**src/rtl/axi_timer_if.sv**
```systemverilog
// AXI4-Lite style register bus used by axi_timer.
// Signal names keep the slave-side direction suffixes of the timer's port list.
interface axi_timer_if;
  logic        s_arvalid_i;
  logic        s_aready_o;
  logic [31:0] s_araddr_i;
  logic        s_rvalid_o;
  logic        s_rready_i;
  logic [31:0] s_rdata_o;
  logic [1:0]  s_rresp_o;
  logic        s_awvalid_i;
  logic        s_awready_o;
  logic [31:0] s_awaddr_i;
  logic        s_wvalid_i;
  logic        s_wready_o;
  logic [31:0] s_wdata_i;
  logic        s_bvalid_o;
  logic        s_bready_i;
  logic [1:0]  s_bresp_o;

  modport slave (
    input  s_arvalid_i, s_araddr_i, s_rready_i,
    input  s_awvalid_i, s_awaddr_i, s_wvalid_i, s_wdata_i, s_bready_i,
    output s_aready_o, s_rvalid_o, s_rdata_o, s_rresp_o,
    output s_awready_o, s_wready_o, s_bvalid_o, s_bresp_o
  );

  modport master (
    output s_arvalid_i, s_araddr_i, s_rready_i,
    output s_awvalid_i, s_awaddr_i, s_wvalid_i, s_wdata_i, s_bready_i,
    input  s_aready_o, s_rvalid_o, s_rdata_o, s_rresp_o,
    input  s_awready_o, s_wready_o, s_bvalid_o, s_bresp_o
  );
endinterface

```
**src/rtl/axi_timer.sv**
```systemverilog
// Prescaled 32-bit up-counter with compare match, sticky status and level IRQ,
// programmed through an AXI-Lite slave with independent read and write paths.
module axi_timer (
  input  logic        clk_i,
  input  logic        rst_i,
  axi_timer_if.slave  bus,
  output logic        irq_o
);

  typedef enum logic {R_IDLE, R_RESP} rd_state_t;

  localparam logic [2:0] ADDR_CTRL     = 3'd0;
  localparam logic [2:0] ADDR_COUNT    = 3'd1;
  localparam logic [2:0] ADDR_COMPARE  = 3'd2;
  localparam logic [2:0] ADDR_STATUS   = 3'd3;
  localparam logic [2:0] ADDR_PRESCALE = 3'd4;
  localparam logic [1:0] RESP_OKAY     = 2'b00;
  localparam logic [1:0] RESP_SLVERR   = 2'b10;

  logic        ctrl_en, ctrl_irq_en, ctrl_auto_reload, status_match;
  logic [31:0] count_q, compare_q, prescale_q, pcnt_q;

  rd_state_t   rd_state;
  logic        aready_q, rvalid_q;
  logic [31:0] rdata_q;
  logic [1:0]  rresp_q;

  logic        aw_held, w_held, bvalid_q;
  logic [2:0]  awaddr_q;
  logic [31:0] wdata_q;
  logic [1:0]  bresp_q;

  logic        awready, wready, wr_fire, wr_mapped, tick, match_set;
  logic        rd_mapped;
  logic [31:0] rd_mux;
  logic        unused_addr_bits;

  assign unused_addr_bits = ^{bus.s_araddr_i[31:5], bus.s_araddr_i[1:0],
                              bus.s_awaddr_i[31:5], bus.s_awaddr_i[1:0]};

  assign awready   = !aw_held && !bvalid_q;
  assign wready    = !w_held && !bvalid_q;
  assign wr_fire   = aw_held && w_held;
  assign wr_mapped = (awaddr_q <= ADDR_PRESCALE);
  assign tick      = ctrl_en && (pcnt_q == prescale_q);
  assign match_set = tick && (count_q == compare_q);

  always_comb begin
    rd_mux    = 32'd0;
    rd_mapped = 1'b1;
    case (bus.s_araddr_i[4:2])
      ADDR_CTRL:     rd_mux = {29'd0, ctrl_auto_reload, ctrl_irq_en, ctrl_en};
      ADDR_COUNT:    rd_mux = count_q;
      ADDR_COMPARE:  rd_mux = compare_q;
      ADDR_STATUS:   rd_mux = {31'd0, status_match};
      ADDR_PRESCALE: rd_mux = prescale_q;
      default:       rd_mapped = 1'b0;
    endcase
  end

  // Read side: one outstanding read, data frozen until the R handshake.
  always_ff @(posedge clk_i) begin
    if (rst_i) begin
      rd_state <= R_IDLE;
      aready_q <= 1'b1;
      rvalid_q <= 1'b0;
      rdata_q  <= 32'd0;
      rresp_q  <= RESP_OKAY;
    end else begin
      case (rd_state)
        R_IDLE: if (bus.s_arvalid_i) begin
          rdata_q  <= rd_mux;
          rresp_q  <= rd_mapped ? RESP_OKAY : RESP_SLVERR;
          rvalid_q <= 1'b1;
          aready_q <= 1'b0;
          rd_state <= R_RESP;
        end
        R_RESP: if (bus.s_rready_i) begin
          rvalid_q <= 1'b0;
          aready_q <= 1'b1;
          rd_state <= R_IDLE;
        end
        default: rd_state <= R_IDLE;
      endcase
    end
  end

  always_ff @(posedge clk_i) begin
    if (rst_i) begin
      aw_held  <= 1'b0;
      w_held   <= 1'b0;
      awaddr_q <= 3'd0;
      wdata_q  <= 32'd0;
      bvalid_q <= 1'b0;
      bresp_q  <= RESP_OKAY;
    end else begin
      if (bus.s_awvalid_i && awready) begin
        aw_held  <= 1'b1;
        awaddr_q <= bus.s_awaddr_i[4:2];
      end
      if (bus.s_wvalid_i && wready) begin
        w_held  <= 1'b1;
        wdata_q <= bus.s_wdata_i;
      end
      if (wr_fire) begin
        aw_held  <= 1'b0;
        w_held   <= 1'b0;
        bvalid_q <= 1'b1;
        bresp_q  <= wr_mapped ? RESP_OKAY : RESP_SLVERR;
      end else if (bvalid_q && bus.s_bready_i) begin
        bvalid_q <= 1'b0;
      end
    end
  end

  // Software writes are placed after the tick update so they take priority.
  always_ff @(posedge clk_i) begin
    if (rst_i) begin
      ctrl_en          <= 1'b0;
      ctrl_irq_en      <= 1'b0;
      ctrl_auto_reload <= 1'b0;
      status_match     <= 1'b0;
      count_q          <= 32'd0;
      compare_q        <= 32'd0;
      prescale_q       <= 32'd0;
      pcnt_q           <= 32'd0;
    end else begin
      if (tick) begin
        pcnt_q  <= 32'd0;
        count_q <= (match_set && ctrl_auto_reload) ? 32'd0 : count_q + 32'd1;
      end else if (ctrl_en) begin
        pcnt_q <= pcnt_q + 32'd1;
      end
      if (match_set) begin
        status_match <= 1'b1;
      end else if (wr_fire && awaddr_q == ADDR_STATUS && wdata_q[0]) begin
        status_match <= 1'b0;
      end
      if (wr_fire) begin
        case (awaddr_q)
          ADDR_CTRL: begin
            ctrl_en          <= wdata_q[0];
            ctrl_irq_en      <= wdata_q[1];
            ctrl_auto_reload <= wdata_q[2];
          end
          ADDR_COUNT:   count_q   <= wdata_q;
          ADDR_COMPARE: compare_q <= wdata_q;
          ADDR_PRESCALE: begin
            prescale_q <= wdata_q;
            pcnt_q     <= 32'd0;
          end
          default: ;
        endcase
      end
    end
  end

  assign bus.s_aready_o  = aready_q;
  assign bus.s_rvalid_o  = rvalid_q;
  assign bus.s_rdata_o   = rdata_q;
  assign bus.s_rresp_o   = rresp_q;
  assign bus.s_awready_o = awready;
  assign bus.s_wready_o  = wready;
  assign bus.s_bvalid_o  = bvalid_q;
  assign bus.s_bresp_o   = bresp_q;
  assign irq_o           = status_match && ctrl_irq_en;

endmodule
```
**src/flat_wrapper.sv**
```systemverilog
// flat-port wrapper written by rule: the top's interface ports become plain ports
module axi_timer_flat 
  (clk_i, rst_i, irq_o, bus_s_arvalid_i, bus_s_araddr_i, bus_s_rready_i, bus_s_awvalid_i, bus_s_awaddr_i, bus_s_wvalid_i, bus_s_wdata_i, bus_s_bready_i, bus_s_aready_o, bus_s_rvalid_o, bus_s_rdata_o, bus_s_rresp_o, bus_s_awready_o, bus_s_wready_o, bus_s_bvalid_o, bus_s_bresp_o);
  axi_timer_if bus_i ();
  input  logic clk_i;
  input  logic rst_i;
  output logic irq_o;
  input wire logic [$bits(bus_i.s_arvalid_i)-1:0] bus_s_arvalid_i;
  input wire logic [$bits(bus_i.s_araddr_i)-1:0] bus_s_araddr_i;
  input wire logic [$bits(bus_i.s_rready_i)-1:0] bus_s_rready_i;
  input wire logic [$bits(bus_i.s_awvalid_i)-1:0] bus_s_awvalid_i;
  input wire logic [$bits(bus_i.s_awaddr_i)-1:0] bus_s_awaddr_i;
  input wire logic [$bits(bus_i.s_wvalid_i)-1:0] bus_s_wvalid_i;
  input wire logic [$bits(bus_i.s_wdata_i)-1:0] bus_s_wdata_i;
  input wire logic [$bits(bus_i.s_bready_i)-1:0] bus_s_bready_i;
  output wire logic [$bits(bus_i.s_aready_o)-1:0] bus_s_aready_o;
  output wire logic [$bits(bus_i.s_rvalid_o)-1:0] bus_s_rvalid_o;
  output wire logic [$bits(bus_i.s_rdata_o)-1:0] bus_s_rdata_o;
  output wire logic [$bits(bus_i.s_rresp_o)-1:0] bus_s_rresp_o;
  output wire logic [$bits(bus_i.s_awready_o)-1:0] bus_s_awready_o;
  output wire logic [$bits(bus_i.s_wready_o)-1:0] bus_s_wready_o;
  output wire logic [$bits(bus_i.s_bvalid_o)-1:0] bus_s_bvalid_o;
  output wire logic [$bits(bus_i.s_bresp_o)-1:0] bus_s_bresp_o;
  assign bus_i.s_arvalid_i = bus_s_arvalid_i;
  assign bus_i.s_araddr_i = bus_s_araddr_i;
  assign bus_i.s_rready_i = bus_s_rready_i;
  assign bus_i.s_awvalid_i = bus_s_awvalid_i;
  assign bus_i.s_awaddr_i = bus_s_awaddr_i;
  assign bus_i.s_wvalid_i = bus_s_wvalid_i;
  assign bus_i.s_wdata_i = bus_s_wdata_i;
  assign bus_i.s_bready_i = bus_s_bready_i;
  assign bus_s_aready_o = bus_i.s_aready_o;
  assign bus_s_rvalid_o = bus_i.s_rvalid_o;
  assign bus_s_rdata_o = bus_i.s_rdata_o;
  assign bus_s_rresp_o = bus_i.s_rresp_o;
  assign bus_s_awready_o = bus_i.s_awready_o;
  assign bus_s_wready_o = bus_i.s_wready_o;
  assign bus_s_bvalid_o = bus_i.s_bvalid_o;
  assign bus_s_bresp_o = bus_i.s_bresp_o;
  axi_timer u_core (.clk_i(clk_i), .rst_i(rst_i), .bus(bus_i), .irq_o(irq_o));
endmodule
```
**config.mk**
```make
export PLATFORM = asap7
export DESIGN_NAME = axi_timer_flat
export DESIGN_NICKNAME = d
export VERILOG_FILES = /design/src/rtl/axi_timer_if.sv /design/src/rtl/axi_timer.sv /design/src/flat_wrapper.sv
export SDC_FILE = /design/constraint.sdc
export NUM_CORES = 1
export LEC_CHECK = 0
export ABC_CLOCK_PERIOD_IN_PS = 280
export BUFFER_PORTS_ARGS = -buffer_cell BUFx3_ASAP7_75t_R
export CAP_MARGIN = 20
export CORE_ASPECT_RATIO = 1.2
export CORE_MARGIN = 0.5
export CORE_UTILIZATION = 53
export CORNER = BC
export CTS_CLUSTER_SIZE = 25
export DETAILED_ROUTE_END_ITERATION = 10
export GPL_TIMING_DRIVEN = 0
export PLACE_DENSITY = 0.84
export SETUP_SLACK_MARGIN = 20.0
export SYNTH_ARGS = -nofsm -noshare
export SYNTH_HDL_FRONTEND = slang
export SYNTH_SLANG_ARGS = --single-unit
```
**constraint.sdc**
```tcl
# times in ps, capacitances in fF
create_clock -name clk_i -period 280 [get_ports clk_i]
set_clock_uncertainty 15 [all_clocks]
set_input_delay 28 -clock clk_i [delete_from_list [all_inputs] [get_ports clk_i]]
set_output_delay 28 -clock clk_i [all_outputs]
set_load 0.5 [all_outputs]
```
==> metrics.yaml, run 1 <==
synthTopCellsByArea: "DFFHQNx1 39%, OA211x2 11%, NAND2x1 7.2%"
status: "complete, but fails checks"
ys.warnings.count: 1
grt_pass1_vias: 12500
p_seq_share_pct: 47.1
critPathLaunchType: "register"
post-route-period-util_pct: 101
wl_um: 4350
cts_buffer_depth: 3
hp-start: "bus_s_araddr_i[4]"
dr_wl_m3_um: 2290
syn_inst: 1196
core-area_um2: 291
async_reset_ff_share_pct: 0
grtUsageTotal_pct: 15.3
first_pass_iters: 4
portBuffers: 82
synth.avg_cell_area_um2: 0.131
grt_overflow: 0
crit_path_max_fanout: 7
clk_latency_ps: 74
worstSetupPathType: "reg -> reg"
clkTransAtPathRegs_ps: 12
yosys.area.top_type: "DFFHQNx1"
fill_cells: 1238
wl_m2_um: 1310
synth.cell_area_um2: 156
ant_nets: 0
crit_path_frequent_cell: "OR4x1"
finalSetupViolations: 5
initial_core_util_pct: 53.8
wl_m4_um: 501
final_cells: 1704
layout_setup_ws_ps: -4.12
netSwitchingFraction_pct: 24.9
num_vias: 13700
dpl_cell_area_um2: 168
maxCapViolCount: 0
final_layout_size_suffix_gt1_share_pct: 50.9
cts_tree: "built"
htree_levels: 1
failed_checks: "negative setup slack"
cp-end-kind: "register"
intPower_w: 0.00191
synthDistinctLibCells: 36
design_area_um2: 196
comb_power_share_pct: 16.5
hold_viol: 0
areaGrowthSynthToFinish_pct: 25.3
dieHeight_um: 19.8
numCtsBuffers: 25
worst_pin_slew_ps: 52.5
gp_congestion: 0.660
synth_top_area_share_pct: 38.6
multi_input_area_um2: 84.1
viasPerCell: 8.05
maxSlewViolCount: 0
seq_area_um2: 60.6
worstPathCellList: "BUFx2 > OR3x1 > OR4x1 > OR4x1 > BUFx6f > OR4x1 > AND2x2 > OA211x2 > OA21x2"
r2r-start: "u_core.count_q[15]"
ys_ff_latch: 207
die_x_um: 16.7
worst_hold_path.num_cells: 5
crit_path_top_delay_cell: "OR3x1"
r2r_slack_ps: -4
min_period_ps: 284
required_ps: 330
dieArea_um2: 330
cts.sink_count: 207
max_stage_delay_ps: 34
dp.cells: 1417
dpl.hpwl_um: 2950
reg2reg_to: "u_core.count_q[30]"
relSlewSlack_pct: 83.6
max_freq_ghz: 3.52
p_per_area_nw_per_um2: 13000
clkPwrFrac_pct: 36.4
rr_worst_depth: 9
num-nets-final: 1654
holdWs_ps: 3.23
hold_path.class: "in -> reg"
rows: 69
grt_max_degree: 13
grt_pass1_wl_um: 6460
rsz0062_at_grt: "yes"
diodes: 0
seq_area_frac_synth_pct: 38.6
irDropWorstVdd_uv: 4340
ys.flop_type: "DFFHQNx1"
io_pins: 145
drt_iter0_markers: 455
drc: 0
min_to: "u_core.bus.s_rdata_o[1]"
wire_per_inst_um: 2.55
p_sw_w: 0.000634
cts_root_buffer: "BUFx4"
cp.arrival_ps: 334
leakage_nw: 140
==> worst max-delay path, delay by kind of cell (launching register included) <==
family                 cells  cell delay, ps
AND/OR/NAND/NOR            5             147
AO/OA/AOI/OAI              2              38
flip-flops                 1              34
buffers and inverters      2              39
==> per-layer routing <==
| metal | GRT usage, % | share of wire [%] |
|---|---|---|
| M2 | 31.1 | 30 |
| M3 | 35.0 | 53 |
| M4 | 2.33 | 12 |
| M5 | 5.48 | 5.8 |
| M6 | 0 | 0 |
| M7 | 0 | 0 |
==> how the worst max path moves through the flow <==
stage                            start            endpoint  slack [ps]  cells past startpoint
floorplan            u_core.count_q[1]  u_core.count_q[27]         -16                      9
global placement      u_core.pcnt_q[3]   u_core.pcnt_q[31]         -31                      8
detailed placement    u_core.pcnt_q[3]   u_core.pcnt_q[31]         -34                      8
CTS                  u_core.count_q[0]  u_core.count_q[30]          -3                     10
global route         u_core.count_q[0]  u_core.count_q[30]          -6                     10
finish              u_core.count_q[15]  u_core.count_q[30]          -4                      9
==> cell usage in the layout, fill, tap and decap left out, types with 7 or more instances in the layout <==
cell / netlist / layout
OR2x2: 24 / 23
BUFx4f: 0 / 7
BUFx6f: 2 / 27
OR3x1: 42 / 40
OA21x2: 26 / 26
BUFx8: 0 / 22
DFFHQNx2: 0 / 16
OAI22x1: 11 / 11
AND3x1: 40 / 39
AO22x1: 28 / 27
OA211x2: 143 / 143
AO21x1: 50 / 50
NOR2x1: 46 / 42
OR5x1: 10 / 10
AND4x1: 18 / 18
OA222x2: 30 / 30
AO32x1: 18 / 18
BUFx2: 87 / 252
AND2x2: 25 / 21
OR4x1: 29 / 27
BUFx3: 3 / 143
XNOR2x2: 32 / 32
OAI21x1: 11 / 11
DFFHQNx1: 207 / 191
INVx1: 136 / 134
XOR2x2: 16 / 16
NAND2x1: 129 / 129
==> cell families after synthesis <==
group | count (synthesis) | share of synthesized area (%)
flops | 207 | 38.6
xor+xnor | 49 | 5.04
simple gates | 372 | 21.7
compound gates | 339 | 26.4
buf+inv | 228 | 8.22
other cells | 1 | 0.0280
==> cells in the mapped netlist (all sizes together) (2+ instances only) <==
library cell and number:
DFFHQN 207, OA211 143, INV 136, NAND2 129
BUF 92, AO21 50, NOR2 46, OR3 43
AND3 40, XNOR2 33, OA222 30, OR4 29
AO22 28, AND2 26, OA21 26, OR2 24
AND4 18, AO32 18, XOR2 16, OAI21 11
OAI22 11, OR5 10, AND5 5, AO221 5
AO31 5, AOI22 5, AOI211 3, OA22 3
NOR3 2
==> metrics by stage <==
stage	setup slack (ps)	TNS (ps)	utilization [%]	power (W)
2_1_floorplan	-16.1	-99.4	-	0.00147
5_1_grt	-5.96	-24.1	67.4	0.00259
3_5_place_dp	-33.7	-422	57.7	0.00155
3_3_place_gp	-30.6	-396	57.7	0.00155
6_report	-4.12	-10.5	67.4	0.00254
4_1_cts	-3.32	-7.15	66.6	0.00252
==> area by class of cell <==
type,instances,area share [%]
sequential,207,30.9
tap,138,2.05
timing repair buffer,327,13.9
buffer,92,4.03
multi-input combinational,760,43.0
clock inverter,3,0.134
inverter,136,3.05
clock buffer,39,2.94
tie,2,0.0447
==> power groups by stage <==
stage | combinational, W | sequential, W | clock, W
5_1_grt | 0.000430 | 0.00120 | 0.000956
2_1_floorplan | 0.000237 | 0.00123 | 0
6_report | 0.000419 | 0.00120 | 0.000927
3_3_place_gp | 0.000316 | 0.00123 | 0
3_5_place_dp | 0.000319 | 0.00123 | 0
4_1_cts | 0.000404 | 0.00120 | 0.000921
==> flip-flops by register name, indices dropped and copies added (netlist names), 3 cells and up <==
signal,cells
u_core.bus.s_rdata_o,32
u_core.awaddr_q,3
u_core.pcnt_q,32
u_core.wdata_q,32
u_core.prescale_q,32
u_core.count_q,32
u_core.compare_q,32
==> what timing repair did <==
action,4_1_cts,5_1_grt
setup endpoints to repair,62,65
gates resized for setup,75,16
hold buffers,171,0
setup buffers,50,17
endpoints found under the hold margin,49,0
gates cloned,5,2
pin swaps,53,44
Note: power is estimated with default switching activity, not from simulation.
==> run 2, diff against run 1 <==
--- a/config.mk
+++ b/config.mk
@@ -15,7 +15,7 @@
 export CTS_CLUSTER_SIZE = 25
 export DETAILED_ROUTE_END_ITERATION = 10
 export GPL_TIMING_DRIVEN = 0
-export PLACE_DENSITY = 0.84
+export PLACE_DENSITY = 0.83
 export SETUP_SLACK_MARGIN = 20.0
 export SYNTH_ARGS = -nofsm -noshare
 export SYNTH_HDL_FRONTEND = slang
==> metrics.yaml, run 2 (same netlist as run 1, synthesis figures left out) <==
dr_wl_m3_um: 2290
cp.arrival_ps: 337
dpl_cell_area_um2: 168
cts_tree: "built"
drt_iter0_markers: 328
maxSlewViolCount: 0
cp-startpoint: "u_core.count_q[0]"
p_seq_share_pct: 47.0
required_ps: 333
wl_m2_um: 1270
wl_m4_um: 521
hp-start: "rst_i"
design_area_um2: 196
p_sw_w: 0.000622
leakage_nw: 139
gp_congestion: 0.653
r2r-start: "u_core.count_q[0]"
numCtsBuffers: 24
max_stage_delay_ps: 38
grtUsageTotal_pct: 15.3
maxCapViolCount: 0
worstSetupPathType: "reg -> reg"
crit_path_top_delay_cell: "DFFHQNx1"
cts_root_buffer: "BUFx4"
status: "complete, but fails checks"
grt_overflow: 0
drc: 0
min_period_ps: 284
clkTransAtPathRegs_ps: 12
dieHeight_um: 19.8
dieArea_um2: 330
areaGrowthSynthToFinish_pct: 25.1
worstPathCellList: "BUFx6f > OR4x1 > BUFx3 > OR5x1 > OR4x1 > BUFx6f > OR4x1 > AND2x2 > OA211x2 > OA21x2"
hold_path.class: "in -> reg"
seq_area_um2: 60.6
tns_ps: -9.36
crit_path_frequent_cell: "OR4x1"
wire_per_inst_um: 2.55
cp-end-kind: "register"
final_layout_size_suffix_gt1_share_pct: 51.0
rows: 69
final_cell_mix: "254 x BUFx2, 192 x DFFHQNx1, 143 x OA211x2"
htree_levels: 1
intPower_w: 0.00193
multi_input_area_um2: 84.3
finalSetupViolations: 5
clkPwrFrac_pct: 36.5
layout_setup_ws_ps: -4.34
comb_power_share_pct: 16.5
hold_viol: 0
worst_pin_slew_ps: 53.6
relSlewSlack_pct: 83.3
fill_cells: 1298
core-area_um2: 291
grt_pass1_vias: 12400
first_pass_iters: 4
irDropWorstVdd_uv: 5280
clk_latency_ps: 73
ant_nets: 0
viasPerCell: 8.06
portBuffers: 82
wl_um: 4340
num-nets-final: 1651
io_pins: 145
initial_core_util_pct: 53.8
p_per_area_nw_per_um2: 13000
layout_commonest_cell: "BUFx2"
highest_layer: "M5"
diodes: 0
netSwitchingFraction_pct: 24.4
cts.sink_count: 207
max_freq_ghz: 3.52
cts_buffer_depth: 3
post-route-period-util_pct: 102
rsz0062_at_grt: "yes"
grt_max_degree: 12
crit_path_max_fanout: 8
die_x_um: 16.7
dpl.hpwl_um: 2950
grt_pass1_wl_um: 6400
critPathLaunchType: "register"
failed_checks: "negative setup slack"
num_vias: 13700
run 2: worst paths after layout:
kind / to / slack [ps] / depth (start not counted)
setup / recovery: u_core.count_q[30] / -4 / 10
hold / removal: u_core.w_held / 2 / 5
setup reg to reg: u_core.count_q[30] / -4 / 10
hold reg to reg: u_core.pcnt_q[30] / 35 / 2
run 2: timing repair:
item / 4_1_cts / 5_1_grt
endpoints found under the setup margin: 62 / 58
endpoints found under the hold margin: 51 / 0
gates cloned: 2 / 3
setup buffers: 48 / 20
resized for setup: 49 / 40
hold buffers: 170 / 0
pin swaps: 36 / 38
run 2: worst max-delay path, delay by kind of cell, from the launching register on:
| kind | cells | cell delay [ps] |
|---|---|---|
| DFF | 1 | 38 |
| buffers and inverters | 3 | 46 |
| and+or+nand+nor | 5 | 140 |
| AOI/OAI and AO/OA | 2 | 38 |
run 2: per-layer routing:
| layer | global-route usage (%) | up-vias |
|---|---|---|
| M5 | 5.64 | 0 |
| M4 | 3.31 | 240 |
| M7 | 0 | - |
| M2 | 30.0 | 7242 |
| M3 | 34.8 | 1241 |
| M6 | 0 | 0 |
| M1 | - | 4966 |
run 2: power groups by stage:
stage | registers, W | clock network [W] | logic, W
floorplan | 0.00123 | 0 | 0.000237
global placement | 0.00123 | 0 | 0.000316
detailed placement | 0.00123 | 0 | 0.000319
CTS | 0.00120 | 0.000921 | 0.000398
global route | 0.00120 | 0.000956 | 0.000433
finish | 0.00120 | 0.000930 | 0.000421
run 2: stage by stage:
stage	util, %	setup slack [ps]	power [W]	hold WS (ps)	std cells
floorplan	-	-16.1	0.00147	22.7	1197
detailed placement	57.7	-32.4	0.00155	27.2	1417
finish	67.3	-4.34	0.00255	1.90	1699
global placement	57.7	-30.9	0.00155	26.1	1417
CTS	66.1	-6.48	0.00252	0.505	1676
global route	67.3	-7.73	0.00259	1.96	1699
run 2: final cells by class:
| type | count | area share [%] |
|---|---|---|
| Buffer | 92 | 3.96 |
| Tap cell | 138 | 2.06 |
| Inverter | 136 | 3.06 |
| Multi-Input combinational cell | 760 | 43.1 |
| Sequential cell | 207 | 31.0 |
| Clock buffer | 39 | 3.02 |
| Tie cell | 2 | 0.0447 |
| Timing Repair Buffer | 325 | 13.8 |
